## config.mk

```make
export PLATFORM = asap7
export DESIGN_NAME = rx_det_sched
export DESIGN_NICKNAME = d
export VERILOG_FILES = /design/src/rtl/rx_det_sched.sv
export SDC_FILE = /design/constraint.sdc
export NUM_CORES = 1
export LEC_CHECK = 0
export ABC_CLOCK_PERIOD_IN_PS = 385
export BUFFER_PORTS_ARGS = -buffer_cell BUFx2_ASAP7_75t_R
export CAP_MARGIN = 10
export CORE_MARGIN = 2
export CORE_UTILIZATION = 55
export CORNER = TC
export DETAILED_ROUTE_END_ITERATION = 7
export PLACE_DENSITY = 0.73
export SLEW_MARGIN = 25
export SYNTH_ARGS = -nofsm -noshare
export SYNTH_HDL_FRONTEND = slang
export SYNTH_SLANG_ARGS = --single-unit
export TNS_END_PERCENT = 1
```

## constraint.sdc

```tcl
# times in ps, capacitances in fF
create_clock -name clk -period 385 [get_ports clk]
set_input_delay 19.25 -clock clk [delete_from_list [all_inputs] [get_ports clk]]
set_output_delay 19.25 -clock clk [all_outputs]
set_load 1 [all_outputs]
```

## src/rtl/rx_det_sched.sv

```systemverilog
`timescale 1ns/1ps
// Receiver-detect scheduler: runs the shared detect circuit lane by lane, two passes, over a req/ack handshake.
// 5+SETTLE_CYCLES cycles per lane with a one-cycle ack; bounded by ACK_TIMEOUT per phase, abort/start are level/pulse inputs with no backpressure.
module rx_det_sched #(
  parameter int NUM_LANES     = 4,
  parameter int ACK_TIMEOUT   = 64,
  parameter int SETTLE_CYCLES = 16
) (
  input  logic                 clk,
  input  logic                 rst,
  input  logic                 start,
  input  logic                 abort,
  output logic [NUM_LANES-1:0] rx_det_seq_req,
  input  logic [NUM_LANES-1:0] rx_det_seq_ack,
  input  logic [NUM_LANES-1:0] rx_det,
  output logic                 busy,
  output logic                 done,
  output logic [NUM_LANES-1:0] det_mask,
  output logic [NUM_LANES-1:0] timeout_err
);

  localparam int CNT_MAX = (ACK_TIMEOUT > SETTLE_CYCLES) ? ACK_TIMEOUT : SETTLE_CYCLES;
  localparam int CW      = $clog2(CNT_MAX + 1);
  localparam int LW      = (NUM_LANES > 1) ? $clog2(NUM_LANES) : 1;

  localparam logic [CW-1:0] TO_LAST     = CW'(ACK_TIMEOUT);
  localparam logic [CW-1:0] SETTLE_LAST = CW'(SETTLE_CYCLES - 1);

  localparam logic [2:0] S_IDLE   = 3'd0;
  localparam logic [2:0] S_REQ    = 3'd1;
  localparam logic [2:0] S_REL    = 3'd2;
  localparam logic [2:0] S_SETTLE = 3'd3;
  localparam logic [2:0] S_NEXT   = 3'd4;
  localparam logic [2:0] S_DONE   = 3'd5;

  logic [2:0]           state;
  logic [LW-1:0]        lane;
  logic                 pass;
  logic [CW-1:0]        cnt;
  logic [NUM_LANES-1:0] p0_mask;
  logic [NUM_LANES-1:0] p1_mask;
  logic [NUM_LANES-1:0] err;

  logic [NUM_LANES-1:0] p1_elig;
  logic [NUM_LANES-1:0] cur_elig;
  logic                 nxt_found;
  logic [LW-1:0]        nxt_lane;
  logic                 first_found;
  logic [LW-1:0]        first_lane;

  function automatic logic [NUM_LANES-1:0] lane_bit(input logic [LW-1:0] idx);
    logic [NUM_LANES-1:0] v;
    v      = '0;
    v[idx] = 1'b1;
    return v;
  endfunction

  // Descending scan so the lowest qualifying lane is the one that sticks.
  always_comb begin
    p1_elig     = p0_mask & ~err;
    cur_elig    = pass ? p1_elig : '1;
    nxt_found   = 1'b0;
    nxt_lane    = '0;
    first_found = 1'b0;
    first_lane  = '0;
    for (int i = NUM_LANES - 1; i >= 0; i--) begin
      if (cur_elig[i] && (LW'(i) > lane)) begin
        nxt_found = 1'b1;
        nxt_lane  = LW'(i);
      end
      if (p1_elig[i]) begin
        first_found = 1'b1;
        first_lane  = LW'(i);
      end
    end
  end

  always_ff @(posedge clk or negedge rst) begin
    if (!rst) begin
      state          <= S_IDLE;
      lane           <= '0;
      pass           <= 1'b0;
      cnt            <= '0;
      p0_mask        <= '0;
      p1_mask        <= '0;
      err            <= '0;
      rx_det_seq_req <= '0;
      busy           <= 1'b0;
      done           <= 1'b0;
      det_mask       <= '0;
      timeout_err    <= '0;
    end else if (abort && (state != S_IDLE)) begin
      state          <= S_IDLE;
      cnt            <= '0;
      rx_det_seq_req <= '0;
      busy           <= 1'b0;
      done           <= 1'b0;
      det_mask       <= '0;
      timeout_err    <= '0;
    end else begin
      case (state)
        S_IDLE: begin
          done <= 1'b0;
          if (start && !abort) begin
            state          <= S_REQ;
            lane           <= '0;
            pass           <= 1'b0;
            cnt            <= '0;
            p0_mask        <= '0;
            p1_mask        <= '0;
            err            <= '0;
            det_mask       <= '0;
            timeout_err    <= '0;
            rx_det_seq_req <= lane_bit('0);
            busy           <= 1'b1;
          end
        end

        S_REQ: begin
          if (rx_det_seq_ack[lane]) begin
            state          <= S_REL;
            rx_det_seq_req <= '0;
            cnt            <= '0;
          end else if (cnt == TO_LAST) begin
            err[lane]      <= 1'b1;
            rx_det_seq_req <= '0;
            state          <= S_NEXT;
          end else begin
            cnt <= cnt + 1'b1;
          end
        end

        S_REL: begin
          if (!rx_det_seq_ack[lane]) begin
            state <= S_SETTLE;
            cnt   <= '0;
          end else if (cnt == TO_LAST) begin
            err[lane] <= 1'b1;
            state     <= S_NEXT;
          end else begin
            cnt <= cnt + 1'b1;
          end
        end

        S_SETTLE: begin
          if (cnt == SETTLE_LAST) begin
            if (pass) p1_mask[lane] <= rx_det[lane];
            else      p0_mask[lane] <= rx_det[lane];
            state <= S_NEXT;
          end else begin
            cnt <= cnt + 1'b1;
          end
        end

        S_NEXT: begin
          cnt <= '0;
          if (nxt_found) begin
            lane           <= nxt_lane;
            rx_det_seq_req <= lane_bit(nxt_lane);
            state          <= S_REQ;
          end else if (!pass && first_found) begin
            pass           <= 1'b1;
            lane           <= first_lane;
            rx_det_seq_req <= lane_bit(first_lane);
            state          <= S_REQ;
          end else begin
            // Result lands on the same edge that raises done.
            state       <= S_DONE;
            done        <= 1'b1;
            det_mask    <= p0_mask & p1_mask & ~err;
            timeout_err <= err;
          end
        end

        S_DONE: begin
          done  <= 1'b0;
          busy  <= 1'b0;
          state <= S_IDLE;
        end

        default: begin
          state          <= S_IDLE;
          rx_det_seq_req <= '0;
          busy           <= 1'b0;
          done           <= 1'b0;
        end
      endcase
    end
  end

endmodule

```

-- After elaboration in Yosys (flattened, before gate mapping)
Index checks and enable logic that the tools add are counted.
Widths: inputs -> output; s select.
- $add $sub $neg: 1
- magnitude comparators: 9
- equal/unequal tests: 26
- mux-type cells: 84
- bitwise operators: 6
- reductions and logical operators: 32
- operator list (operator ; count):
    $mux 4 ; 21
    $mux 7 ; 6
    $pmux 7 s5 ; 1
    $pmux 4 s2 ; 4
    $mux 3 ; 8
    $mux 1 ; 20
    $mux 2 ; 10
    $reduce_and 5->1 ; 4
    $ne 3x3->1 const B ; 6
    $ne 2x2->1 const B ; 8
    $pmux 4 s4 ; 1
    $pmux 3 s5 ; 1
    $and 4x4->4 ; 3
    $pmux 4 s3 ; 1
    $reduce_and 4->1 ; 3
    $logic_and 1x1->1 ; 9
    $lt 2x3->1 const B ; 3
    $reduce_bool 3->1 ; 3
    $bwmux 4 ; 2
    $ne 4x4->1 const B ; 2
    $add 7x1->7 const B ; 1
    $eq 7x4->1 const B ; 1
    $eq 7x7->1 const B ; 1
    $demux 1 s2 ; 3
    21 further kinds ; 36
- register bits: 39
- input bits: 12

-- Logic depth before layout (Yosys ltp)
Gate-level depths: netlist (run 1).
- depth in word-level cells: 14
- mapped depth: 8
- gate-level depth less buffers: 6

-- Least setup slack after synthesis (run 1)
Ideal clock, no wire load.
- path kind: register -> register
- start point: register state[0]
- end point: register cnt[2]
- data arrival time: 294.0 ps
- data required time: 366.4 ps
- slack: 72.4 ps
- stages on the path, launching flop included: 9
- buffers on the path: 2
- clock period less this slack: 312.6 ps
- cell sequence: DFFASRHQNx1 BUFx6f AND2x4 OA211x2 AO221x1 BUFx6f OR3x1 XOR2x2 AND2x4
- word-level cells in the longest chain between the ends: 4
- elaborated cells between the ends (all ways): 13
- ends and longest elaborated chain (item ; line ; RTL):
    start: declaration ; 36 ; logic [2:0] state;
    start signal: assignment ; 80 ; state <= S_IDLE;
    start signal: assignment ; 93 ; state <= S_IDLE;
    start signal: assignment ; 105 ; state <= S_REQ;
    $reduce_bool 3->1 ; 92 ; end else if (abort && (state != S_IDLE)) begin
    $logic_and 1x1->1 ; 92 ;
    $reduce_bool 6->1 (no source line) / $ne 3x3->1 (equally long branches) ; - ;
    $reduce_and 3->1 (no source line) ; - ;
    end signal: assignment ; 129 ; cnt <= cnt + 1'b1;
    end signal: assignment ; 141 ; cnt <= cnt + 1'b1;
    end signal: assignment ; 151 ; cnt <= cnt + 1'b1;
    end: declaration ; 39 ; logic [CW-1:0] cnt;
Several ways; a longest one is shown, not always the timed one.
A chain may end at the register's enable or synchronous reset.

-- Worst setup path after layout (run 1)
- start point: register state[1]
- end point: register cnt[2]
The elaborated chain is that of the path after synthesis.

==> results.json, run 1 <==
{
  "crit_buf_inv": 0,
  "clkLatencyLatePin_ps": 55,
  "worst_slew_pin_slew_ps": 168,
  "synth_area_um2": 38.1,
  "gp_congestion": 0.579,
  "ir_worst_vdd_mv": 1.83,
  "grt_max_degree": 40,
  "ys_seq_area_frac": 0.389,
  "cts.sinks": 39,
  "drtIter0Drc": 99,
  "ys_warn_count": 1,
  "synth_cell_types": 33,
  "grt_overflow": 0,
  "dr.pass1.iters": 4,
  "async_reset_ff_frac": 1.00,
  "syn_to_final_growth_pct": 16.2,
  "viasPerCell": 7.05,
  "synth_commonest_cells": "DFFASRHQNx1, INVx1, AO21x1, NAND2x1",
  "finalPower_mw": 0.321,
  "drive_gt1_frac": 0.298,
  "drc": 0,
  "ios": 26,
  "post-route-period-util": 0.910,
  "hold_viol_final": 0,
  "grt_pass1_vias": 2582,
  "path_cells": "AND2x4 -> OA211x2 -> AO221x1 -> OR3x1 -> XOR2x2 -> AND2x4",
  "dieArea_um2": 152,
  "cts-root-buf": "BUFx2",
  "wirelength_um": 771,
  "synth_top_area_frac": 0.389,
  "cp-start-kind": "flop",
  "setup_tns_ps": 0,
  "run_status": "finished, final reports clean",
  "htree_levels": 2,
  "finClkSkew_ps": 5.71,
  "vias": 2973,
  "rsz0062_at_grt": "no",
  "fillers": 383,
  "period_needed_ps": 350,
  "final_cells": 422,
  "port_buffers": 25,
  "layout.nets": 373,
  "ys_seq_elements": 39,
  "cts_resized": 0,
  "synth.most_common_cell": "DFFASRHQNx1",
  "sw_frac_of_total": 0.411,
  "die_y_um": 12.3,
  "p_per_area_nw_per_um2": 7260,
  "worstPathMaxFanout": 10,
  "maxCapViolations": 0,
  "crit_arrival_ps": 389,
  "antennaDiodeCount": 0,
  "post-place-ws_ps": 45.8,
  "cts_made_buffers": 5,
  "cp.required_ps": 424,
  "pwr-share-clk": 0.224,
  "initial_utilization": 0.569,
  "max_freq_mhz": 2860,
  "timing.hold.ws_ps": 4.38,
  "p_sw_mw": 0.132,
  "coreArea_um2": 66.9,
  "combinationalPowerShare": 0.412,
  "synth_top_area_cell": "DFFASRHQNx1",
  "cp_common_cell": "AND2x4",
  "slew_violations": 0,
  "grt_pass1_wl_um": 1260,
  "fin_ws_ps": 34.8,
  "setup_viol": 0,
  "avgSynthCellArea_um2": 0.133,
  "end_kind": "flop",
  "dp.cells": 406,
  "hp-class": "in2async",
  "die_w_um": 12.3,
  "postRouteAntennaNets": 0,
  "cts_tree": "built",
  "synthCells": 287,
  "cpLargestDelayFamily": "simple AND/OR/NAND/NOR gates",
  "crit_type": "reg2reg",
  "intPower_mw": 0.189,
  "wire_per_inst_um": 1.83,
  "crit_slowest_cell": "DFFASRHQNx1",
  "hpwl_um": 598,
  "synthFlopType": "DFFASRHQNx1",
  "seq_power_share": 0.364,
  "clockBufferDepth": 2,
  "clkTransAtPathRegs_ps": 39,
  "timing.slew.headroom": 0.474,
  "leakage_nw": 33.6,
  "synth_top_cells_by_area": "DFFASRHQNx1, AO21x1, INVx1",
  "rows": 30,
  "track_usage": 0.0624,
  "crit_path_max_incr_delay_ps": 99
}
## routing by layer
metal  vias to the layer above  global-route usage  wire [um]
M7                           -                   0          0
M6                           0                   0          0
M5                           0              0.0200         31
M4                          32              0.0150         69
M3                         202               0.130        396
M2                        1615               0.137        274
M1                        1124                   -          -
## power by group through the flow
| stage | combinational [mW] | clock [mW] | sequential, mW |
|---|---|---|---|
| final | 0.132 | 0.0719 | 0.117 |
| after floorplan | 0.116 | 0 | 0.112 |
| after detailed placement | 0.130 | 0 | 0.120 |
| after global placement | 0.129 | 0 | 0.119 |
| after global routing | 0.138 | 0.0762 | 0.118 |
| after CTS | 0.132 | 0.0730 | 0.117 |
## flip-flops by register name, indices dropped and copies added (netlist names)
| name | count |
|---|---|
| err | 4 |
| cnt | 7 |
| state | 3 |
| pass | 1 |
| done | 1 |
| rx_det_seq_req | 4 |
| busy | 1 |
| det_mask | 4 |
| p0_mask | 4 |
| p1_mask | 4 |
| timeout_err | 4 |
| lane | 2 |
## repair_timing
action / in CTS / in global routing
hold buffers: 7 / 1
endpoints found under the setup margin: 0 / 0
hold endpoints to repair: 47 / 1
setup buffers: 0 / 0
## metrics by stage
stage                      util  area [um2]
after CTS                 0.660        44.2
after global placement    0.640        42.9
after detailed placement  0.640        42.9
after global routing      0.661        44.2
after floorplan               -        39.7
final                     0.661        44.2
## cell type report
cell class,count,area [um2],share of cell area
Tap cell,60,1.75,0.0396
Sequential cell,39,14.8,0.334
Timing Repair Buffer,42,3.19,0.0722
Inverter,36,1.57,0.0356
Multi-Input combinational cell,198,20.4,0.462
Clock buffer,7,0.714,0.0162
Tie cell,39,1.71,0.0386
Clock inverter,1,0.0875,0.00198
## cells by family after synthesis
| group | share of synthesized area |
|---|---|
| compound gates | 0.277 |
| xor+xnor | 0.0126 |
| buf+inv | 0.0736 |
| flops | 0.389 |
| other cells | 0.00115 |
| simple gates | 0.247 |
## path summary, 6_finish.rpt
check	slack, ps	to	startpoint	cells past startpoint
max in group asynchronous	341	state[1]	rst	2
worst max-delay path	35	cnt[2]	state[1]	6
worst max register to register	35	cnt[2]	state[1]	6
worst min-delay path	4	det_mask[2]	rst	2
worst min register to register	54	det_mask[2]	det_mask[2]	1
min in group clk	8	state[0]	abort	3
## cells in the final DEF, fill, tap and decap left out, types with 3 or more instances in the layout
| master | n |
|---|---|
| OR2x2 | 8 |
| AO22x1 | 3 |
| AOI21x1 | 6 |
| NAND2x1 | 18 |
| XOR2x2 | 3 |
| NOR2x1 | 12 |
| OA21x2 | 15 |
| AND4x1 | 5 |
| OR4x1 | 6 |
| INVx1 | 36 |
| OAI22x1 | 4 |
| OAI21x1 | 11 |
| AO32x1 | 7 |
| BUFx3 | 9 |
| DFFASRHQNx1 | 39 |
| BUFx2 | 38 |
| OA211x2 | 12 |
| AND3x1 | 17 |
| TIEHIx1 | 39 |
| AO21x1 | 27 |
| AND2x2 | 12 |
| OR3x1 | 17 |
(Power assumes the default switching activity.)
==> run 2: changes to the inputs <==
--- a/config.mk
+++ b/config.mk
@@ -12,7 +12,7 @@
 export CORE_UTILIZATION = 55
 export CORNER = TC
 export DETAILED_ROUTE_END_ITERATION = 7
-export PLACE_DENSITY = 0.73
+export PLACE_DENSITY = 0.76
 export SLEW_MARGIN = 25
 export SYNTH_ARGS = -nofsm -noshare
 export SYNTH_HDL_FRONTEND = slang
==> run 2 against run 1 <==
Against the previous run: combinational power barely moved; count of clock-buffer cells in the layout did not move; core utilization fell by 0.24 points; via count fell by 0.10%; largest power group unchanged; clock skew fell by 0.44 ps; maximum frequency fell by 0.21%; critical endpoint is now det_mask[3]; setup slack got worse by 0.74 ps; flip-flop and latch count did not move; cell count fell by 0.24%.
==> results.json, run 2 (synthesis gave the netlist of run 1 again) <==
{
  "run_status": "finished, final reports clean",
  "worst_slew_pin_slew_ps": 170,
  "final_cell_area_um2": 44.1,
  "coreArea_um2": 66.9,
  "clockBufferDepth": 2,
  "maxCapViolations": 0,
  "htree_levels": 2,
  "dr.pass1.iters": 4,
  "postRouteAntennaNets": 0,
  "p_sw_mw": 0.131,
  "syn_to_final_growth_pct": 15.8,
  "combinationalPowerShare": 0.417,
  "initial_utilization": 0.569,
  "antennaDiodeCount": 0,
  "dr_wl_m4_um": 72,
  "drc": 0,
  "hold_viol_final": 0,
  "cts_made_buffers": 5,
  "timing.slew.headroom": 0.470,
  "max_freq_mhz": 2850,
  "ff2ff_path_depth": 5,
  "cts-root-buf": "BUFx2",
  "cp-start-kind": "flop",
  "mostFrequentLayoutCells": "DFFASRHQNx1, TIEHIx1, BUFx2",
  "wire_per_inst_um": 1.83,
  "path_cells": "AND2x2 -> AO222x2 -> OR3x1 -> NAND2x2 -> AO21x1",
  "pwr-share-clk": 0.216,
  "hpwl_um": 599,
  "drtIter0Drc": 68,
  "grt_overflow": 0,
  "finClkSkew_ps": 5.27,
  "crit_type": "reg2reg",
  "grt_pass1_vias": 2681,
  "intPower_mw": 0.184,
  "cts.sinks": 39,
  "p_per_area_nw_per_um2": 7150,
  "clkLatencyLatePin_ps": 54,
  "cts_resized": 0,
  "wl_m3_um": 403,
  "sw_frac_of_total": 0.414,
  "end_kind": "flop",
  "grt_pass1_wl_um": 1270,
  "layout.nets": 372,
  "gp_congestion": 0.585,
  "top_layer": "M5",
  "seq_power_share": 0.367,
  "dieArea_um2": 152,
  "grt_max_degree": 40,
  "m2_length_um": 271,
  "leakage_nw": 33.3,
  "setup_tns_ps": 0,
  "worstPathMaxFanout": 12,
  "post-route-period-util": 0.912,
  "finalPower_mw": 0.315,
  "port_buffers": 25,
  "dpl_cell_area_um2": 42.8,
  "clkTransAtPathRegs_ps": 38,
  "fin_ws_ps": 34.0,
  "crit_path_max_incr_delay_ps": 106,
  "crit_arrival_ps": 390,
  "largest_reg_flops": 7,
  "die_y_um": 12.3,
  "period_needed_ps": 351,
  "post-place-ws_ps": 43.7,
  "wirelength_um": 771,
  "ir_worst_vdd_mv": 2.16,
  "timing.hold.ws_ps": 5.03,
  "crit_slowest_cell": "DFFASRHQNx1",
  "ios": 26,
  "die_w_um": 12.3,
  "slew_violations": 0,
  "drive_gt1_frac": 0.296,
  "vias": 2970,
  "hp-class": "in2async",
  "cp.required_ps": 424,
  "cts_tree": "built",
  "setup_viol": 0,
  "rsz0062_at_grt": "no",
  "cts_setup_buffers": 0,
  "viasPerCell": 7.05,
  "rows": 30,
  "largest-register": "cnt",
  "track_usage": 0.0630
}
## run 2: layout make-up
type                            instances  area [um2]
Sequential cell                        39        14.8
Clock inverter                          1      0.0875
Tie cell                               39        1.71
Inverter                               36        1.57
Fill cell                             375        22.8
Clock buffer                            7       0.642
Tap cell                               60        1.75
Multi-Input combinational cell        198        20.4
Timing Repair Buffer                   41        3.11
## run 2: stage by stage
stage                util  instances
finish              0.659        421
floorplan               -        325
global route        0.659        421
CTS                 0.658        420
global placement    0.639        405
detailed placement  0.639        405
## run 2: path summary, 6_finish.rpt
kind                             startpoint  slack (ps)     endpoint
worst max-delay path                lane[1]          34  det_mask[3]
worst min register to register  det_mask[2]          53  det_mask[2]
worst min-delay path                    rst           5  det_mask[0]
max in group asynchronous               rst         338       cnt[4]
min in group clk                      abort          11     state[0]
worst max register to register      lane[1]          34  det_mask[3]
## run 2: repair_timing
action                     in CTS  in global routing
hold buffers                    7                  1
hold endpoints to repair       47                  1
setup endpoints to repair       0                  0
## run 2: power groups by stage
stage	sequential [mW]	clock (mW)	combinational, mW
2_1_floorplan	0.112	0	0.116
3_3_place_gp	0.118	0	0.129
3_5_place_dp	0.119	0	0.129
4_1_cts	0.116	0.0691	0.131
5_1_grt	0.117	0.0720	0.138
6_report	0.116	0.0680	0.131
## run 2: critical path, delay by kind of cell, from the launching register on
| family | cells | cell delay (ps) |
|---|---|---|
| AOI/OAI and AO/OA | 2 | 73 |
| and+or+nand+nor | 3 | 151 |
| DFF | 1 | 106 |
## run 2: routing by layer
| layer | GRT usage | vias to the layer above |
|---|---|---|
| M2 | 0.136 | 1646 |
| M4 | 0.0176 | 25 |
| M6 | 0 | 0 |
| M3 | 0.133 | 177 |
| M1 | - | 1122 |
| M5 | 0.0173 | 0 |
| M7 | 0 | - |
==> run 3: changes to the inputs <==
--- a/config.mk
+++ b/config.mk
@@ -9,10 +9,10 @@
 export BUFFER_PORTS_ARGS = -buffer_cell BUFx2_ASAP7_75t_R
 export CAP_MARGIN = 10
 export CORE_MARGIN = 2
-export CORE_UTILIZATION = 55
+export CORE_UTILIZATION = 35
 export CORNER = TC
+export CTS_CLUSTER_DIAMETER = 20
 export DETAILED_ROUTE_END_ITERATION = 7
-export PLACE_DENSITY = 0.76
 export SLEW_MARGIN = 25
 export SYNTH_ARGS = -nofsm -noshare
 export SYNTH_HDL_FRONTEND = slang
==> run 3 against run 2 <==
Against the previous run: maximum frequency rose by 1.7%; sequential power about the same; sequential share of layout area shrank 0.32 points; combinational power barely moved; non-clock buffer count up 1; power down 2.8%; flip-flop and latch count did not move; setup slack improved by 5.9 ps; routed wire length is 2.9% higher.
==> results.json, run 3 (synthesis gave the netlist of run 1 again) <==
{
  "grt_max_degree": 40,
  "largest-register": "cnt",
  "p_per_area_nw_per_um2": 6890,
  "wl_m3_um": 411,
  "crit_buf_inv": 0,
  "wire_per_inst_um": 1.81,
  "cts_resized": 0,
  "slew_violations": 0,
  "grt_overflow": 0,
  "end_kind": "flop",
  "finClkSkew_ps": 5.95,
  "rsz0062_at_grt": "no",
  "clockBufferDepth": 2,
  "crit_type": "reg2reg",
  "post-route-period-util": 0.896,
  "gp_congestion": 0.579,
  "drtIter0Drc": 74,
  "vias": 2897,
  "drive_gt1_frac": 0.298,
  "initial_utilization": 0.358,
  "setup_viol": 0,
  "rows": 38,
  "worst_slew_pin_slew_ps": 171,
  "drc": 0,
  "hold_viol_final": 0,
  "grt_pass1_wl_um": 1290,
  "cts_setup_buffers": 0,
  "worstPathMaxFanout": 10,
  "crit_path_max_incr_delay_ps": 86,
  "multi_input_area_um2": 20.4,
  "mostFrequentLayoutCells": "DFFASRHQNx1, TIEHIx1, BUFx2",
  "period_needed_ps": 345,
  "crit_slowest_cell": "DFFASRHQNx1",
  "ios": 26,
  "dp.cells": 423,
  "dr_wl_m4_um": 48,
  "grt_pass1_vias": 2585,
  "final_cells": 438,
  "htree_levels": 2,
  "antennaDiodeCount": 0,
  "coreArea_um2": 106,
  "dieArea_um2": 208,
  "port_buffers": 25,
  "m2_length_um": 309,
  "largest_reg_flops": 7,
  "wirelength_um": 793,
  "max_freq_mhz": 2900,
  "timing.slew.headroom": 0.467,
  "die_w_um": 14.4,
  "clkLatencyLatePin_ps": 56,
  "maxCapViolations": 0,
  "track_usage": 0.0464,
  "cts_tree": "built",
  "layout.nets": 373,
  "dr.pass1.iters": 4,
  "cts_made_buffers": 5,
  "cp.required_ps": 425,
  "cp.depth": 6,
  "crit_arrival_ps": 385,
  "ir_worst_vdd_mv": 2.37,
  "hpwl_um": 627,
  "setup_tns_ps": 0,
  "cp_common_cell": "AND2x4",
  "cts-root-buf": "BUFx2",
  "ff2ff_path_depth": 6,
  "holdPathStages": 3,
  "viasPerCell": 6.61,
  "postRouteAntennaNets": 0,
  "fillers": 543,
  "clkTransAtPathRegs_ps": 39,
  "run_status": "finished, final reports clean",
  "syn_to_final_growth_pct": 16.9,
  "path_cells": "AND2x4 -> OA211x2 -> AO221x1 -> OR3x1 -> XOR2x2 -> AND2x4",
  "cp-start-kind": "flop",
  "r2r_setup_slack_ps": 40,
  "hp-class": "in2reg",
  "seq_area_um2": 14.8,
  "cts.sinks": 39,
  "die_y_um": 14.4,
  "leakage_nw": 33.4,
  "cpLargestDelayFamily": "simple AND/OR/NAND/NOR gates"
}
==> run 3: changes by cell type in the layout (fill, tap and decap cells not counted), sizes merged <==
cell  before  now
INV       37   38
==> run 3: path summary, 6_finish.rpt <==
| path | startpoint | end |
|---|---|---|
| hold reg to reg | timeout_err[0] | timeout_err[0] |
| min in group asynchronous | rst | done |
| setup / recovery | state[1] | cnt[2] |
| max in group asynchronous | rst | p1_mask[3] |
| hold / removal | abort | state[0] |
| setup reg to reg | state[1] | cnt[2] |
==> run 3: per-layer routing <==
layer | vias up | share of wire | global-route usage
M4 | 20 | 0.061 | 0.0123
M6 | 0 | 0 | 0
M7 | - | 0 | 0
M3 | 152 | 0.52 | 0.0983
M5 | 0 | 0.029 | 0.0128
M2 | 1601 | 0.39 | 0.101
M1 | 1124 | - | -
==> run 3: worst reg2reg max path, stage by stage (launching register included) <==
cell	delay [ps]
DFFASRHQNx1	86
AND2x4	37
OA211x2	42
AO221x1	59
OR3x1	49
XOR2x2	39
AND2x4	18
==> run 3: layout make-up <==
class,count,share of cell area
Multi-Input combinational cell,198,0.459
Sequential cell,39,0.332
Timing Repair Buffer,42,0.0721
Tap cell,76,0.0498
Tie cell,39,0.0383
Inverter,36,0.0354
Clock buffer,6,0.00983
Clock inverter,2,0.00328
==> run 3: stage by stage <==
| stage | cell area, um2 | hold WS (ps) | worst slack [ps] | utilization | power, mW |
|---|---|---|---|---|---|
| floorplan | 39.7 | -1.91 | 72.4 | - | 0.228 |
| global placement | 43.4 | 47.8 | 54.7 | 0.408 | 0.248 |
| detailed placement | 43.4 | 48.1 | 50.2 | 0.408 | 0.248 |
| CTS | 44.5 | 2.53 | 41.5 | 0.418 | 0.308 |
| global route | 44.5 | 3.52 | 34.8 | 0.418 | 0.320 |
| finish | 44.5 | 3.44 | 39.9 | 0.418 | 0.306 |
==> run 3: what timing repair did <==
action,CTS,global route
hold buffers,7,0
endpoints found under the setup margin,0,0
hold endpoints to repair,47,0
==> run 3: power by group <==
group / switching (mW) / leakage [nW] / internal, mW
clock: 0.0419 / 0.563 / 0.0180
combinational: 0.0708 / 27.1 / 0.0597
sequential: 0.0192 / 5.77 / 0.0968
